==> config.mk <==
export PLATFORM = ihp-sg13g2
export DESIGN_NAME = multicycle_sequencer_flat
export DESIGN_NICKNAME = d
export VERILOG_FILES = /design/src/rtl/multicycle_sequencer_if.sv /design/src/rtl/multicycle_sequencer.sv /design/src/flat_wrapper.sv
export SDC_FILE = /design/constraint.sdc
export NUM_CORES = 1
export LEC_CHECK = 0
export BUFFER_PORTS_ARGS = -buffer_cell sg13g2_buf_2
export CORE_MARGIN = 20
export CORE_UTILIZATION = 25
export DETAILED_ROUTE_END_ITERATION = 12
export PLACE_DENSITY = 0.53
export SLEW_MARGIN = 20
export SYNTH_ARGS = -nofsm -noshare
export SYNTH_HDL_FRONTEND = slang
export SYNTH_SLANG_ARGS = --single-unit
==> constraint.sdc <==
create_clock -name clk -period 1.4 [get_ports clk]
set_input_delay 0.07 -clock clk [delete_from_list [all_inputs] [get_ports clk]]
set_output_delay 0.07 -clock clk [all_outputs]
set_load 0.05 [all_outputs]
==> src/rtl/multicycle_sequencer_if.sv <==
// Handshake/control bundle between the multicycle sequencer and the datapath.
// master = sequencer side, slave = datapath / instruction register side.
interface multicycle_sequencer_if #(
    parameter int RETIRE_W = 16
);
    logic                run;
    logic [31:0]         instr;
    logic                mem_ready;
    logic                zero;
    logic [3:0]          ALU_OP;
    logic                Branch;
    logic                CNTRL_RS;
    logic                MEM_WS;
    logic                MEM_RS;
    logic                MEM_TR;
    logic                PC_WE;
    logic                IR_WE;
    logic                ALU_SRC;
    logic                REG_DST;
    logic [2:0]          state;
    logic [RETIRE_W-1:0] retired;
    logic                illegal;

    modport master (
        input  run, instr, mem_ready, zero,
        output ALU_OP, Branch, CNTRL_RS, MEM_WS, MEM_RS, MEM_TR,
        output PC_WE, IR_WE, ALU_SRC, REG_DST, state, retired, illegal
    );

    modport slave (
        output run, instr, mem_ready, zero,
        input  ALU_OP, Branch, CNTRL_RS, MEM_WS, MEM_RS, MEM_TR,
        input  PC_WE, IR_WE, ALU_SRC, REG_DST, state, retired, illegal
    );
endinterface

==> src/rtl/multicycle_sequencer.sv <==
// Multi-cycle FETCH/DECODE/EXECUTE/MEMORY/WRITEBACK control sequencer.
// Define SEQ_ILLEGAL_TRAP_EN to trap on unsupported encodings instead of NOP.
module multicycle_sequencer #(
    parameter int RETIRE_W = 16
) (
    input  logic                   clk,
    input  logic                   rst,
    multicycle_sequencer_if.master bus
);
`ifdef SEQ_ILLEGAL_TRAP_EN
    localparam bit TRAP_EN = 1'b1;
`else
    localparam bit TRAP_EN = 1'b0;
`endif

    typedef enum logic [2:0] {
        IDLE      = 3'd0,
        FETCH     = 3'd1,
        DECODE    = 3'd2,
        EXECUTE   = 3'd3,
        MEMORY    = 3'd4,
        WRITEBACK = 3'd5,
        TRAP      = 3'd6
    } state_t;

    localparam logic [5:0] OP_R    = 6'b000000;
    localparam logic [5:0] OP_ADDI = 6'b001000;
    localparam logic [5:0] OP_LW   = 6'b100011;
    localparam logic [5:0] OP_SW   = 6'b101011;
    localparam logic [5:0] OP_BEQ  = 6'b000100;
    localparam logic [5:0] F_ADD   = 6'b100000;
    localparam logic [5:0] F_SUB   = 6'b100010;
    localparam logic [5:0] F_AND   = 6'b100100;
    localparam logic [5:0] F_OR    = 6'b100101;
    localparam logic [5:0] F_SLT   = 6'b101010;

    localparam logic [3:0] ALU_AND = 4'b0000;
    localparam logic [3:0] ALU_OR  = 4'b0001;
    localparam logic [3:0] ALU_ADD = 4'b0010;
    localparam logic [3:0] ALU_SUB = 4'b0110;
    localparam logic [3:0] ALU_SLT = 4'b0111;

    state_t              state_q;
    state_t              next_instr;
    logic [5:0]          op_q;
    logic [5:0]          func_q;
    logic [RETIRE_W-1:0] retired_q;
    logic                illegal_q;

    logic [5:0] op_in;
    logic [5:0] func_in;
    logic       dec_ok;
    logic       is_r, is_addi, is_lw, is_sw, is_beq;
    logic       retire;
    logic [3:0] r_alu;
    logic       unused_instr;

    logic [3:0] alu_op;
    logic       branch, cntrl_rs, mem_ws, mem_rs, mem_tr;
    logic       pc_we, ir_we, alu_src, reg_dst;

    assign op_in        = bus.instr[31:26];
    assign func_in      = bus.instr[5:0];
    assign unused_instr = ^bus.instr[25:6];

    always_comb begin
        dec_ok = 1'b0;
        unique case (op_in)
            OP_R:   dec_ok = func_in inside {F_ADD, F_SUB, F_AND, F_OR, F_SLT};
            OP_ADDI,
            OP_LW,
            OP_SW,
            OP_BEQ: dec_ok = 1'b1;
            default: dec_ok = 1'b0;
        endcase
    end

    // Later states decode from the op/func captured in DECODE, not live instr.
    assign is_r    = (op_q == OP_R);
    assign is_addi = (op_q == OP_ADDI);
    assign is_lw   = (op_q == OP_LW);
    assign is_sw   = (op_q == OP_SW);
    assign is_beq  = (op_q == OP_BEQ);

    assign next_instr = bus.run ? FETCH : IDLE;

    always_comb begin
        r_alu = ALU_AND;
        unique case (func_q)
            F_ADD:   r_alu = ALU_ADD;
            F_SUB:   r_alu = ALU_SUB;
            F_AND:   r_alu = ALU_AND;
            F_OR:    r_alu = ALU_OR;
            F_SLT:   r_alu = ALU_SLT;
            default: r_alu = ALU_AND;
        endcase
    end

    always_comb begin
        retire = 1'b0;
        unique case (state_q)
            DECODE:    retire = !dec_ok && !TRAP_EN;
            EXECUTE:   retire = is_beq;
            MEMORY:    retire = is_sw && bus.mem_ready;
            WRITEBACK: retire = 1'b1;
            default:   retire = 1'b0;
        endcase
    end

    always_ff @(posedge clk or posedge rst) begin
        if (rst) begin
            state_q   <= IDLE;
            op_q      <= '0;
            func_q    <= '0;
            retired_q <= '0;
            illegal_q <= 1'b0;
        end else begin
            if (retire)
                retired_q <= retired_q + RETIRE_W'(1);
            unique case (state_q)
                IDLE:
                    if (bus.run) state_q <= FETCH;
                FETCH:
                    if (bus.mem_ready) state_q <= DECODE;
                DECODE: begin
                    op_q   <= op_in;
                    func_q <= func_in;
                    if (dec_ok) begin
                        state_q <= EXECUTE;
                    end else begin
                        illegal_q <= 1'b1;
                        state_q   <= TRAP_EN ? TRAP : next_instr;
                    end
                end
                EXECUTE:
                    if (is_beq)              state_q <= next_instr;
                    else if (is_lw || is_sw) state_q <= MEMORY;
                    else                     state_q <= WRITEBACK;
                MEMORY:
                    if (bus.mem_ready)
                        state_q <= is_lw ? WRITEBACK : next_instr;
                WRITEBACK:
                    state_q <= next_instr;
                TRAP:
                    state_q <= TRAP;
                default:
                    state_q <= IDLE;
            endcase
        end
    end

    // Moore decode, except the FETCH strobes gated by mem_ready and BEQ PC_WE.
    always_comb begin
        alu_op   = ALU_AND;
        branch   = 1'b0;
        cntrl_rs = 1'b0;
        mem_ws   = 1'b0;
        mem_rs   = 1'b0;
        mem_tr   = 1'b0;
        pc_we    = 1'b0;
        ir_we    = 1'b0;
        alu_src  = 1'b0;
        reg_dst  = 1'b0;
        unique case (state_q)
            FETCH: begin
                mem_rs = 1'b1;
                ir_we  = bus.mem_ready;
                pc_we  = bus.mem_ready;
            end
            EXECUTE: begin
                unique case (1'b1)
                    is_r:
                        alu_op = r_alu;
                    is_beq: begin
                        alu_op = ALU_SUB;
                        branch = 1'b1;
                        pc_we  = bus.zero;
                    end
                    is_addi, is_lw, is_sw: begin
                        alu_op  = ALU_ADD;
                        alu_src = 1'b1;
                    end
                    default: ;
                endcase
            end
            MEMORY: begin
                mem_rs = is_lw;
                mem_ws = is_sw;
            end
            WRITEBACK: begin
                cntrl_rs = 1'b1;
                reg_dst  = is_r;
                mem_tr   = is_lw;
            end
            default: ;
        endcase
    end

    assign bus.ALU_OP   = alu_op;
    assign bus.Branch   = branch;
    assign bus.CNTRL_RS = cntrl_rs;
    assign bus.MEM_WS   = mem_ws;
    assign bus.MEM_RS   = mem_rs;
    assign bus.MEM_TR   = mem_tr;
    assign bus.PC_WE    = pc_we;
    assign bus.IR_WE    = ir_we;
    assign bus.ALU_SRC  = alu_src;
    assign bus.REG_DST  = reg_dst;
    assign bus.state    = state_q;
    assign bus.retired  = retired_q;
    assign bus.illegal  = illegal_q;
endmodule

==> src/flat_wrapper.sv <==
// flat-port wrapper written by rule: the top's interface ports become plain ports
module multicycle_sequencer_flat 
#(
    parameter int RETIRE_W = 16
)
  (clk, rst, bus_run, bus_instr, bus_mem_ready, bus_zero, bus_ALU_OP, bus_Branch, bus_CNTRL_RS, bus_MEM_WS, bus_MEM_RS, bus_MEM_TR, bus_PC_WE, bus_IR_WE, bus_ALU_SRC, bus_REG_DST, bus_state, bus_retired, bus_illegal);
  multicycle_sequencer_if #(.RETIRE_W(RETIRE_W)) bus_i ();
  input  logic clk;
  input  logic rst;
  input wire logic [$bits(bus_i.run)-1:0] bus_run;
  input wire logic [$bits(bus_i.instr)-1:0] bus_instr;
  input wire logic [$bits(bus_i.mem_ready)-1:0] bus_mem_ready;
  input wire logic [$bits(bus_i.zero)-1:0] bus_zero;
  output wire logic [$bits(bus_i.ALU_OP)-1:0] bus_ALU_OP;
  output wire logic [$bits(bus_i.Branch)-1:0] bus_Branch;
  output wire logic [$bits(bus_i.CNTRL_RS)-1:0] bus_CNTRL_RS;
  output wire logic [$bits(bus_i.MEM_WS)-1:0] bus_MEM_WS;
  output wire logic [$bits(bus_i.MEM_RS)-1:0] bus_MEM_RS;
  output wire logic [$bits(bus_i.MEM_TR)-1:0] bus_MEM_TR;
  output wire logic [$bits(bus_i.PC_WE)-1:0] bus_PC_WE;
  output wire logic [$bits(bus_i.IR_WE)-1:0] bus_IR_WE;
  output wire logic [$bits(bus_i.ALU_SRC)-1:0] bus_ALU_SRC;
  output wire logic [$bits(bus_i.REG_DST)-1:0] bus_REG_DST;
  output wire logic [$bits(bus_i.state)-1:0] bus_state;
  output wire logic [$bits(bus_i.retired)-1:0] bus_retired;
  output wire logic [$bits(bus_i.illegal)-1:0] bus_illegal;
  assign bus_i.run = bus_run;
  assign bus_i.instr = bus_instr;
  assign bus_i.mem_ready = bus_mem_ready;
  assign bus_i.zero = bus_zero;
  assign bus_ALU_OP = bus_i.ALU_OP;
  assign bus_Branch = bus_i.Branch;
  assign bus_CNTRL_RS = bus_i.CNTRL_RS;
  assign bus_MEM_WS = bus_i.MEM_WS;
  assign bus_MEM_RS = bus_i.MEM_RS;
  assign bus_MEM_TR = bus_i.MEM_TR;
  assign bus_PC_WE = bus_i.PC_WE;
  assign bus_IR_WE = bus_i.IR_WE;
  assign bus_ALU_SRC = bus_i.ALU_SRC;
  assign bus_REG_DST = bus_i.REG_DST;
  assign bus_state = bus_i.state;
  assign bus_retired = bus_i.retired;
  assign bus_illegal = bus_i.illegal;
  multicycle_sequencer #(.RETIRE_W(RETIRE_W)) u_core (.clk(clk), .rst(rst), .bus(bus_i));
endmodule
* Word level (Yosys, flattened, before mapping)
Index checks and enable logic that the tools add are counted.
** Operators by class
- $add $sub $neg :: 1
- Equal/unequal tests :: 26
- Multiplexer cells :: 26
- Bitwise gates (word level) :: 1
- Reduce and logical (&&, ||, !) cells :: 11
** Operators with widths (count)
- $eq 6x6->1 const B :: 13
- $pmux 3 s7 :: 1
- $mux 3 :: 6
- $add 16x1->16 const B :: 1
- $eq 6x3->1 const B :: 2
- $eq 6x4->1 const B :: 2
- $logic_not 6->1 :: 2
- $mux 1 :: 12
- $pmux 3 s4 :: 1
- $eq 3x3->1 const B :: 3
- $pmux 3 s3 :: 1
- $eq 3x2->1 const B :: 2
- $ne 2x2->1 const B :: 3
- $pmux 1 s2 :: 3
- $reduce_bool 5->1 :: 1
- $mux 4 :: 1
- $pmux 1 s4 :: 1
- $reduce_or 4->1 :: 1
- $eq 3x1->1 const B :: 1
- $logic_not 3->1 :: 1
- $reduce_and 3->1 :: 1
- $reduce_or 3->1 :: 1
- $reduce_and 2->1 :: 1
- $logic_and 1x1->1 :: 1
- other kinds (3) :: 3
** Storage, ports and cells
- Register bits :: 32
- Bits of input ports :: 37
- Output and inout port bits :: 33
- Logic and storage cells :: 70

* Depth between registers and ports, before layout
Gate-level depths: netlist of the first run.
- Depth in word-level cells :: 5
- Mapped depth :: 8
- Depth with buffers taken out :: 5

* Worst setup path before layout of the first run
No wires, ideal clock.
- Kind :: reg2reg
- Start point :: reg u_core.state_q[2], in the netlist u_core.bus.state[2]
- End point :: reg u_core.retired_q[6], in the netlist u_core.bus.retired[6]
- Setup time :: 129 ps
- Data arrival time :: 1512 ps
- Data required time :: 1271 ps
- Setup slack :: -241 ps
- Stages on the path, launching flop included :: 9
- Buffers on the path :: 3
- Period minus slack after synthesis :: 1641 ps
- Cells stage by stage :: dfrbpq_1 -> buf_16 -> nand2b_1 -> nor4_2 -> a221oi_1 -> buf_4 -> buf_16 -> a21oi_2 -> xor2_1
** Between the ends
- Cells in the longest elaborated chain, start to end :: 2
- Elaborated cells on any way between the ends :: 5
- Those cells by class :: 4 x eq/ne; 1 x mux
** Ends and longest elaborated chain
- from (decl) :: RTL line multicycle_sequencer.sv:43 : state_t state_q;
- from (signal assigned) :: RTL line multicycle_sequencer.sv:132 : state_q <= TRAP_EN ? TRAP : next_instr;
- from (signal assigned) :: RTL line multicycle_sequencer.sv:136 : if (is_beq) state_q <= next_instr;
- from (signal assigned) :: RTL line multicycle_sequencer.sv:141 : state_q <= is_lw ? WRITEBACK : next_instr;
- $eq 3x3->1 / $eq 3x2->1 (equally long branches) :: RTL line multicycle_sequencer.sv:101 : unique case (state_q)
- $pmux 1 s4 * :: RTL line multicycle_sequencer.sv:101
- to (signal assigned) :: RTL line multicycle_sequencer.sv:119 : retired_q <= retired_q + RETIRE_W'(1);
- to (decl) :: RTL line multicycle_sequencer.sv:47 : logic [RETIRE_W-1:0] retired_q;
Mark *: on every way between the ends. The rest lies on a longest branch, timed or not.
A chain may end at the register's enable or synchronous reset.

* Final worst setup path of the first run
- Start point :: reg u_core.op_q[4]
- End point :: out bus_ALU_OP[0]
** Between the ends
- Cells in the longest elaborated chain, start to end :: 4
- Elaborated cells on any way between the ends :: 8
- Those cells by class :: 4 x eq/ne; 2 x mux; 2 x reduce/logical
** Ends and longest elaborated chain
- from (decl) :: RTL line multicycle_sequencer.sv:45 : logic [5:0] op_q;
- from (signal assigned) :: RTL line multicycle_sequencer.sv:126 : op_q <= op_in;
- $eq 6x6->1 (tied with other cells) :: RTL line multicycle_sequencer.sv:82 : assign is_sw = (op_q == OP_SW);
- $reduce_or 3->1 :: RTL line multicycle_sequencer.sv:171 : unique case (1'b1)
- $pmux 3 s3 * :: RTL line multicycle_sequencer.sv:171
- $mux 4 * :: RTL line multicycle_sequencer.sv:164 : unique case (state_q)
- to (decl) :: RTL line flat_wrapper.sv:14 : output wire logic [$bits(bus_i.ALU_OP)-1:0] bus_ALU_OP;
Marked as above.

==> run summary, run 1 <==
TAP cells = 0
Vias/cell = 5.59
Power, Total = 4.04 mW
Largest family of logic cells by synthesized area = simple AND/OR/NAND/NOR gates
Mean instance size in the synthesized netlist = 17.6 um2
Metal4 WL = 56 um
Critical Path RT = 1.33 ns
Chip height = 157 um
Status = complete, no violations
Rel. slew slack = 90.7%
Register area = 1580 um2
Fin util = 31.3%
Multi-input logic area = 1610 um2
Initial drt markers = 62
Period utilisation layout = 93.3%
Routed vias = 1561
Worst VDD drop = 5.53 mV
Final-layout fill cell count = 907
Post-route ant nets = 0
CTS tree = done
Metal3 WL post-DR = 3310 um
Post-synthesis cell count = 196
Routed wire length = 7110 um
XOR/XNOR Fraction of Synth Area = 6.32%
Area leader, netlist = dfrbpq_1
Largest net degree at the start of global routing = 9
Max-fanout violation count = 0
Layout area overhead = 20.7%
Wire length of the first global-routing pass = 11000 um
GRT Metal3 Usage = 6.88%
Post-synthesis compound-gate area fraction = 11.4%
Synth cell types = 34
Worst-skew pair later-pin latency = 0.22 ns
Clk slew on worst S/H paths = 0.04 ns
Final Critical Period = 1.31 ns
Busiest metal layer after global routing = Metal2
Share of cells above drive strength 1 = 32.3%
Area of the mapped netlist = 3450 um2
Layout Skew = 0.00399 ns
Gr ovfl total = 0
Pleak = 586 nW
Worst Setup Path Type = reg2out
Final nets = 311
Worst slew pin tran = 0.232 ns
Seq/Total Area, Yosys = 45.5%
Fmax = 765 MHz
I/O pins = 70
Primary FF master, synth = dfrbpq_1
Post-synthesis mux area share = 6.32%
Final setup viols = 0
Syn. warnings = 1
Power Density = 972 nW/um2
Root Driver = buf_4
Count leader, synth = dfrbpq_1
Critical Path End Type = output pin
N_diodes = 0
Core Area = 13300 um2
Initial antenna violation count = 0
CP arrival = 1.24 ns
Synth top area share = 45.5%
Commonest cells post-synth = dfrbpq_1 (32), xor2_1 (15), nor2_1 (14)
Final hold vios = 0
Total GRT Usage = 4.14%
Initial Utilization = 26.0%
WL Metal2 = 3750 um
GR Layer Usage Metal4 = 0%
Clk buf depth = 2
Full die area = 24800 um2
Worst Path Max Fanout = 5
Routed length per instance = 25.5 um
CTS Sinks = 32
Cts bufs inserted = 9
Drc violations = 0
Post-DP HPWL = 5590 um
Simple-Gate Fraction of Synth Area = 21.8%
MaxCap Viol Count = 0
Number of global-route vias before repair = 1670
Final Wtd Congestion = 0.514
Port Buffers = 48
Die Wd = 157 um
Synth top area cells = dfrbpq_1 (45%), xor2_1 (6.3%), mux2_1 (6.3%), a21oi_2 (3.8%), nor2_1 (2.9%)
TritonRoute pass-1 iters = 4
Post-Synthesis Net Count = 233
Num rows = 30
Metal2 global-route usage = 10.0%
H-Tree Depth = 3
Flops & latches, synth = 32
CP Launch Type = register
Final Slew Violations = 0
Type of the worst min-delay path = in2reg
==> critical path: stages, from the launching register on <==
cell and delay [ns]:
dfrbpq_1 0.19, or2_1 0.13, buf_2 0.11, nor3_2 0.13, nand3b_1 0.16, buf_1 0.11, nor2_2 0.08, buf_8 0.10
==> state kept, by name (all words and copies together), names as in the netlist <==
| name | count |
|---|---|
| u_core.bus.illegal | 1 |
| u_core.bus.retired | 16 |
| u_core.func_q | 6 |
| u_core.bus.state | 3 |
| u_core.op_q | 6 |
==> stage by stage <==
step	TNS, ns	setup slack, ns	hold WS [ns]	cell area (um2)	cells
2_1_floorplan	-2.29	-0.163	0.166	3460	196
3_3_place_gp	0	0.0551	0.252	3860	255
3_5_place_dp	0	0.00531	0.257	3860	255
4_1_cts	0	0.0142	0.0112	4070	274
5_1_grt	-0.0116	-0.0103	0.0105	4160	279
6_report	0	0.0934	0.0258	4160	279
==> cells by family (layout without fill, tap and decap cells) <==
family / Yosys count / after routing
AND/OR/NAND/NOR: 79 / 79
AO/OA/AOI/OAI: 35 / 35
flip-flops: 32 / 32
buffers and inverters: 22 / 105
XOR/XNOR: 15 / 15
multiplexers: 12 / 12
other: 1 / 1
==> layer usage <==
layer   vias to the layer above  share of wire, %
Metal5                        -                 0
Metal4                        0              0.79
Metal3                       12                46
Metal2                      681                53
Metal1                      868                 -
==> cell type report <==
cell class / count / area share [%]
clock buffer: 16 / 4.36
inverter: 10 / 1.31
multi-input combinational: 141 / 38.8
sequential: 32 / 37.9
tie: 1 / 0.174
timing repair buffer: 79 / 17.4
==> placed cells by master (no fill, tap or decap), types with 5 or more instances in the layout <==
master    netlist  layout
a21oi_1        11      11
a21oi_2         9       9
buf_1           3      27
buf_2           1      54
buf_4           2      12
dfrbpq_1       32      27
dfrbpq_2        0       5
inv_1          10      10
mux2_1         12      12
nand2_1        10      10
nand2b_1        8       8
nand3_1        10      10
nand4_1         5       5
nor2_1         14      13
nor3_1          9       5
nor3_2          1       5
o21ai_1         9       9
xor2_1         15      15
==> report_power, final <==
part / switching, mW / internal [mW]
logic: 0.936 / 0.609
registers: 0.237 / 1.74
clock network: 0.232 / 0.291
==> worst paths after layout <==
kind | from | to | slack [ns] | cells past startpoint
max in group asynchronous | rst | u_core.op_q[0] | 0.81 | 4
max reg2reg | u_core.op_q[5] | u_core.bus.retired[6] | 0.12 | 8
min reg2reg | u_core.bus.retired[15] | u_core.bus.retired[15] | 0.28 | 1
max | u_core.op_q[4] | bus_ALU_OP[0] | 0.09 | 7
min in group asynchronous | rst | u_core.func_q[0] | 0.21 | 2
min | bus_instr[3] | u_core.func_q[3] | 0.03 | 3
==> timing repair <==
| action | in CTS | in global routing |
|---|---|---|
| setup buffers | 3 | 5 |
| pin swaps | 2 | 6 |
| gates cloned | 0 | 0 |
| hold buffers | 0 | 0 |
| resized for setup | 1 | 13 |
| endpoints found under the setup margin | 4 | 12 |
No activity file was read; power rests on OpenSTA's default activity.
==> inputs of run 2 (changes only) <==
--- a/config.mk
+++ b/config.mk
@@ -7,9 +7,9 @@
 export LEC_CHECK = 0
 export BUFFER_PORTS_ARGS = -buffer_cell sg13g2_buf_2
 export CORE_MARGIN = 20
-export CORE_UTILIZATION = 25
+export CORE_UTILIZATION = 40
 export DETAILED_ROUTE_END_ITERATION = 12
-export PLACE_DENSITY = 0.53
+export PLACE_DENSITY = 0.73
 export SLEW_MARGIN = 20
 export SYNTH_ARGS = -nofsm -noshare
 export SYNTH_HDL_FRONTEND = slang
==> run 2 against run 1 <==
Net effect:
- combinational power fell by 3%
- clock power about the same
- sequential share of layout area is 0.84 points higher
- via count is essentially flat
- sequential power about the same
- global-route usage is 1.1 points higher
==> run summary, run 2 (synthesis gave the netlist of run 1 again) <==
Largest net degree at the start of global routing = 9 (unchanged)
Most used cell, CP = buf_2
Routed vias = 1562 (was 1561)
Final Wtd Congestion = 0.491 (was 0.514)
CP Buf/Inv Count = 3 (unchanged)
Worst VDD drop = 9.71 mV (was 5.53 mV)
Hold EP = u_core.func_q[3] (unchanged)
TAP cells = 0 (unchanged)
Post-DP HPWL = 5080 um (was 5590 um)
Type of the worst min-delay path = in2reg (unchanged)
Delay-heaviest family, CP = buffers and inverters (was simple AND/OR/NAND/NOR gates)
Hold path cells = 3 (unchanged)
Critical R2R Launch = u_core.bus.state[2] (was u_core.op_q[5])
Chip height = 133 um (was 157 um)
Final-layout fill cell count = 485 (was 907)
Routed length per instance = 24.6 um (was 25.5 um)
Hold_buf cts = 0 (unchanged)
Final hold vios = 0 (unchanged)
Vias/cell = 5.76 (was 5.59)
Initial drt markers = 74 (was 62)
Post-route ant nets = 0 (unchanged)
R2R depth = 8 (unchanged)
CTS tree = done (unchanged)
Share of cells above drive strength 1 = 31.0% (was 32.3%)
Initial antenna violation count = 0 (unchanged)
Fmax = 755 MHz (was 765 MHz)
Reg-to-Reg End = u_core.bus.retired[13] (was u_core.bus.retired[6])
Worst Setup Path Type = reg2reg (was reg2out)
Post-layout instance count excluding filler cells = 271 (was 279)
Layout area overhead = 18.1% (was 20.7%)
Cell Chain, Critical Path = buf_2 -> nand2b_1 -> nor4_2 -> a221oi_1 -> buf_4 -> buf_2 -> a21oi_1 -> xor2_1 (was or2_1 -> buf_2 -> nor3_2 -> nand3b_1 -> buf_1 -> nor2_2 -> buf_8)
Worst-skew pair later-pin latency = 0.22 ns (about the same)
Clk buf depth = 2 (unchanged)
I/O pins = 70 (unchanged)
Final Critical Period = 1.32 ns (was 1.31 ns)
Placed Cells = 253 (was 255)
Die Wd = 133 um (was 157 um)
H-Tree Depth = 3 (unchanged)
Critical Path RT = 1.50 ns (was 1.33 ns)
Core Area = 8050 um2 (was 13300 um2)
CTS Sinks = 32 (unchanged)
Master of the slowest instance on the critical path = dfrbpq_2 (was dfrbpq_1)
Num rows = 23 (was 30)
Final Slew Violations = 0 (unchanged)
Worst slew pin tran = 0.246 ns (was 0.232 ns)
Rel. slew slack = 90.2% (was 90.7%)
Worst Path Max Fanout = 8 (was 5)
Pleak = 266 nW (was 586 nW)
Placed cell area = 3840 um2 (was 3860 um2)
Final setup viols = 0 (unchanged)
Critical Path End Type = register (was output pin)
Layout Skew = 0.00699 ns (was 0.00399 ns)
Period utilisation layout = 94.6% (was 93.3%)
Drc violations = 0 (unchanged)
CP Launch Type = register (unchanged)
N_diodes = 0 (unchanged)
Cts bufs inserted = 9 (unchanged)
Routed wire length = 6680 um (was 7110 um)
Min-Delay Startpoint = bus_instr[3] (unchanged)
Final nets = 303 (was 311)
Commonest non-fill, non-tap cell in the layout = buf_2 (unchanged)
Power, Total = 4.00 mW (was 4.04 mW)
Most frequent cells in the layout = buf_2 (51), dfrbpq_1 (27), buf_1 (23) (was buf_2 (54), buf_1 (27), dfrbpq_1 (27))
Max reg flops = 16 (unchanged)
RSZ-0062 raised after global routing = yes
Full die area = 17600 um2 (was 24800 um2)
Worst path max stage delay = 0.22 ns (was 0.19 ns)
Status = complete, no violations (unchanged)
Initial Utilization = 42.8% (was 26.0%)
MaxCap Viol Count = 0 (unchanged)
Reg2reg setup slack = 0.08 ns (was 0.12 ns)
Port Buffers = 48 (unchanged)
Number of global-route vias before repair = 1647 (was 1670)
Worst Setup SP = u_core.bus.state[2] (was u_core.op_q[4])
Total GRT Usage = 5.26% (was 4.14%)
Gr ovfl total = 0 (unchanged)
Wire length of the first global-routing pass = 10300 um (was 11000 um)
Power Density = 984 nW/um2 (was 972 nW/um2)
CP arrival = 1.42 ns (was 1.24 ns)
TritonRoute pass-1 iters = 4 (unchanged)
Max-fanout violation count = 0 (unchanged)
Final instance area = 4070 um2 (was 4160 um2)
Root Driver = buf_4 (unchanged)
Clk slew on worst S/H paths = 0.04 ns (about the same)
run 2: cell count changes in the layout (fill, tap and decap cells not counted):
| cell | previous run | this run |
|---|---|---|
| nor2_1 | 13 | 14 |
| buf_8 | 2 | 1 |
| nor2_2 | 2 | 1 |
| nor3_1 | 5 | 6 |
| buf_1 | 27 | 23 |
| nor3_2 | 5 | 4 |
| buf_2 | 54 | 51 |
run 2: worst max path at each step:
stage / cells after the start / slack [ns] / end
2_1_floorplan: 8 / -0.16 / u_core.bus.retired[6]
5_1_grt: 5 / -0.02 / bus_ALU_OP[2]
4_1_cts: 6 / 0.003 / bus_ALU_OP[2]
3_3_place_gp: 8 / 0.10 / u_core.bus.retired[3]
6_report: 8 / 0.08 / u_core.bus.retired[13]
3_5_place_dp: 8 / 0.05 / u_core.bus.retired[6]
run 2: metal layers:
metal | vias up | track usage (%) | routed length (um)
Metal1 | 851 | - | -
Metal2 | 685 | 14.1 | 3840
Metal3 | 26 | 7.72 | 2710
Metal4 | 0 | 0 | 125
Metal5 | - | 0 | 0
run 2: worst register-to-register path, stage delays in order, from the launching register on:
cell and delay (ns):
dfrbpq_2 0.22, buf_2 0.11, nand2b_1 0.08, nor4_2 0.19
a221oi_1 0.14, buf_4 0.13, buf_2 0.12, a21oi_1 0.10
xor2_1 0.11
run 2: timing repair:
item | in CTS | in global routing
gates resized for setup | 2 | 5
pin swaps | 2 | 7
setup buffers | 1 | 1
endpoints found under the setup margin | 2 | 5
run 2: final cells by class:
cell class | instances | area (um2) | area share, %
clock buffer | 16 | 181 | 4.46
inverter | 10 | 54.4 | 1.34
multi-input combinational | 141 | 1600 | 39.4
sequential | 32 | 1580 | 38.7
tie | 1 | 7.26 | 0.178
timing repair buffer | 71 | 646 | 15.9
run 2: power breakdown:
part / total (mW) / internal, mW / switching [mW]
Clock: 0.523 / 0.291 / 0.232
Combinational: 1.51 / 0.591 / 0.921
Sequential: 1.97 / 1.74 / 0.233
run 2: metrics by stage:
stage	hold slack (ns)	utilization [%]	TNS, ns	worst slack, ns
floorplan	0.166	-	-2.29	-0.163
global placement	0.243	47.7	0	0.103
detailed placement	0.244	47.7	0	0.0461
CTS	0.00815	50.2	0	0.00322
global route	0.00627	50.5	-0.0412	-0.0244
finish	0.0177	50.5	0	0.0751
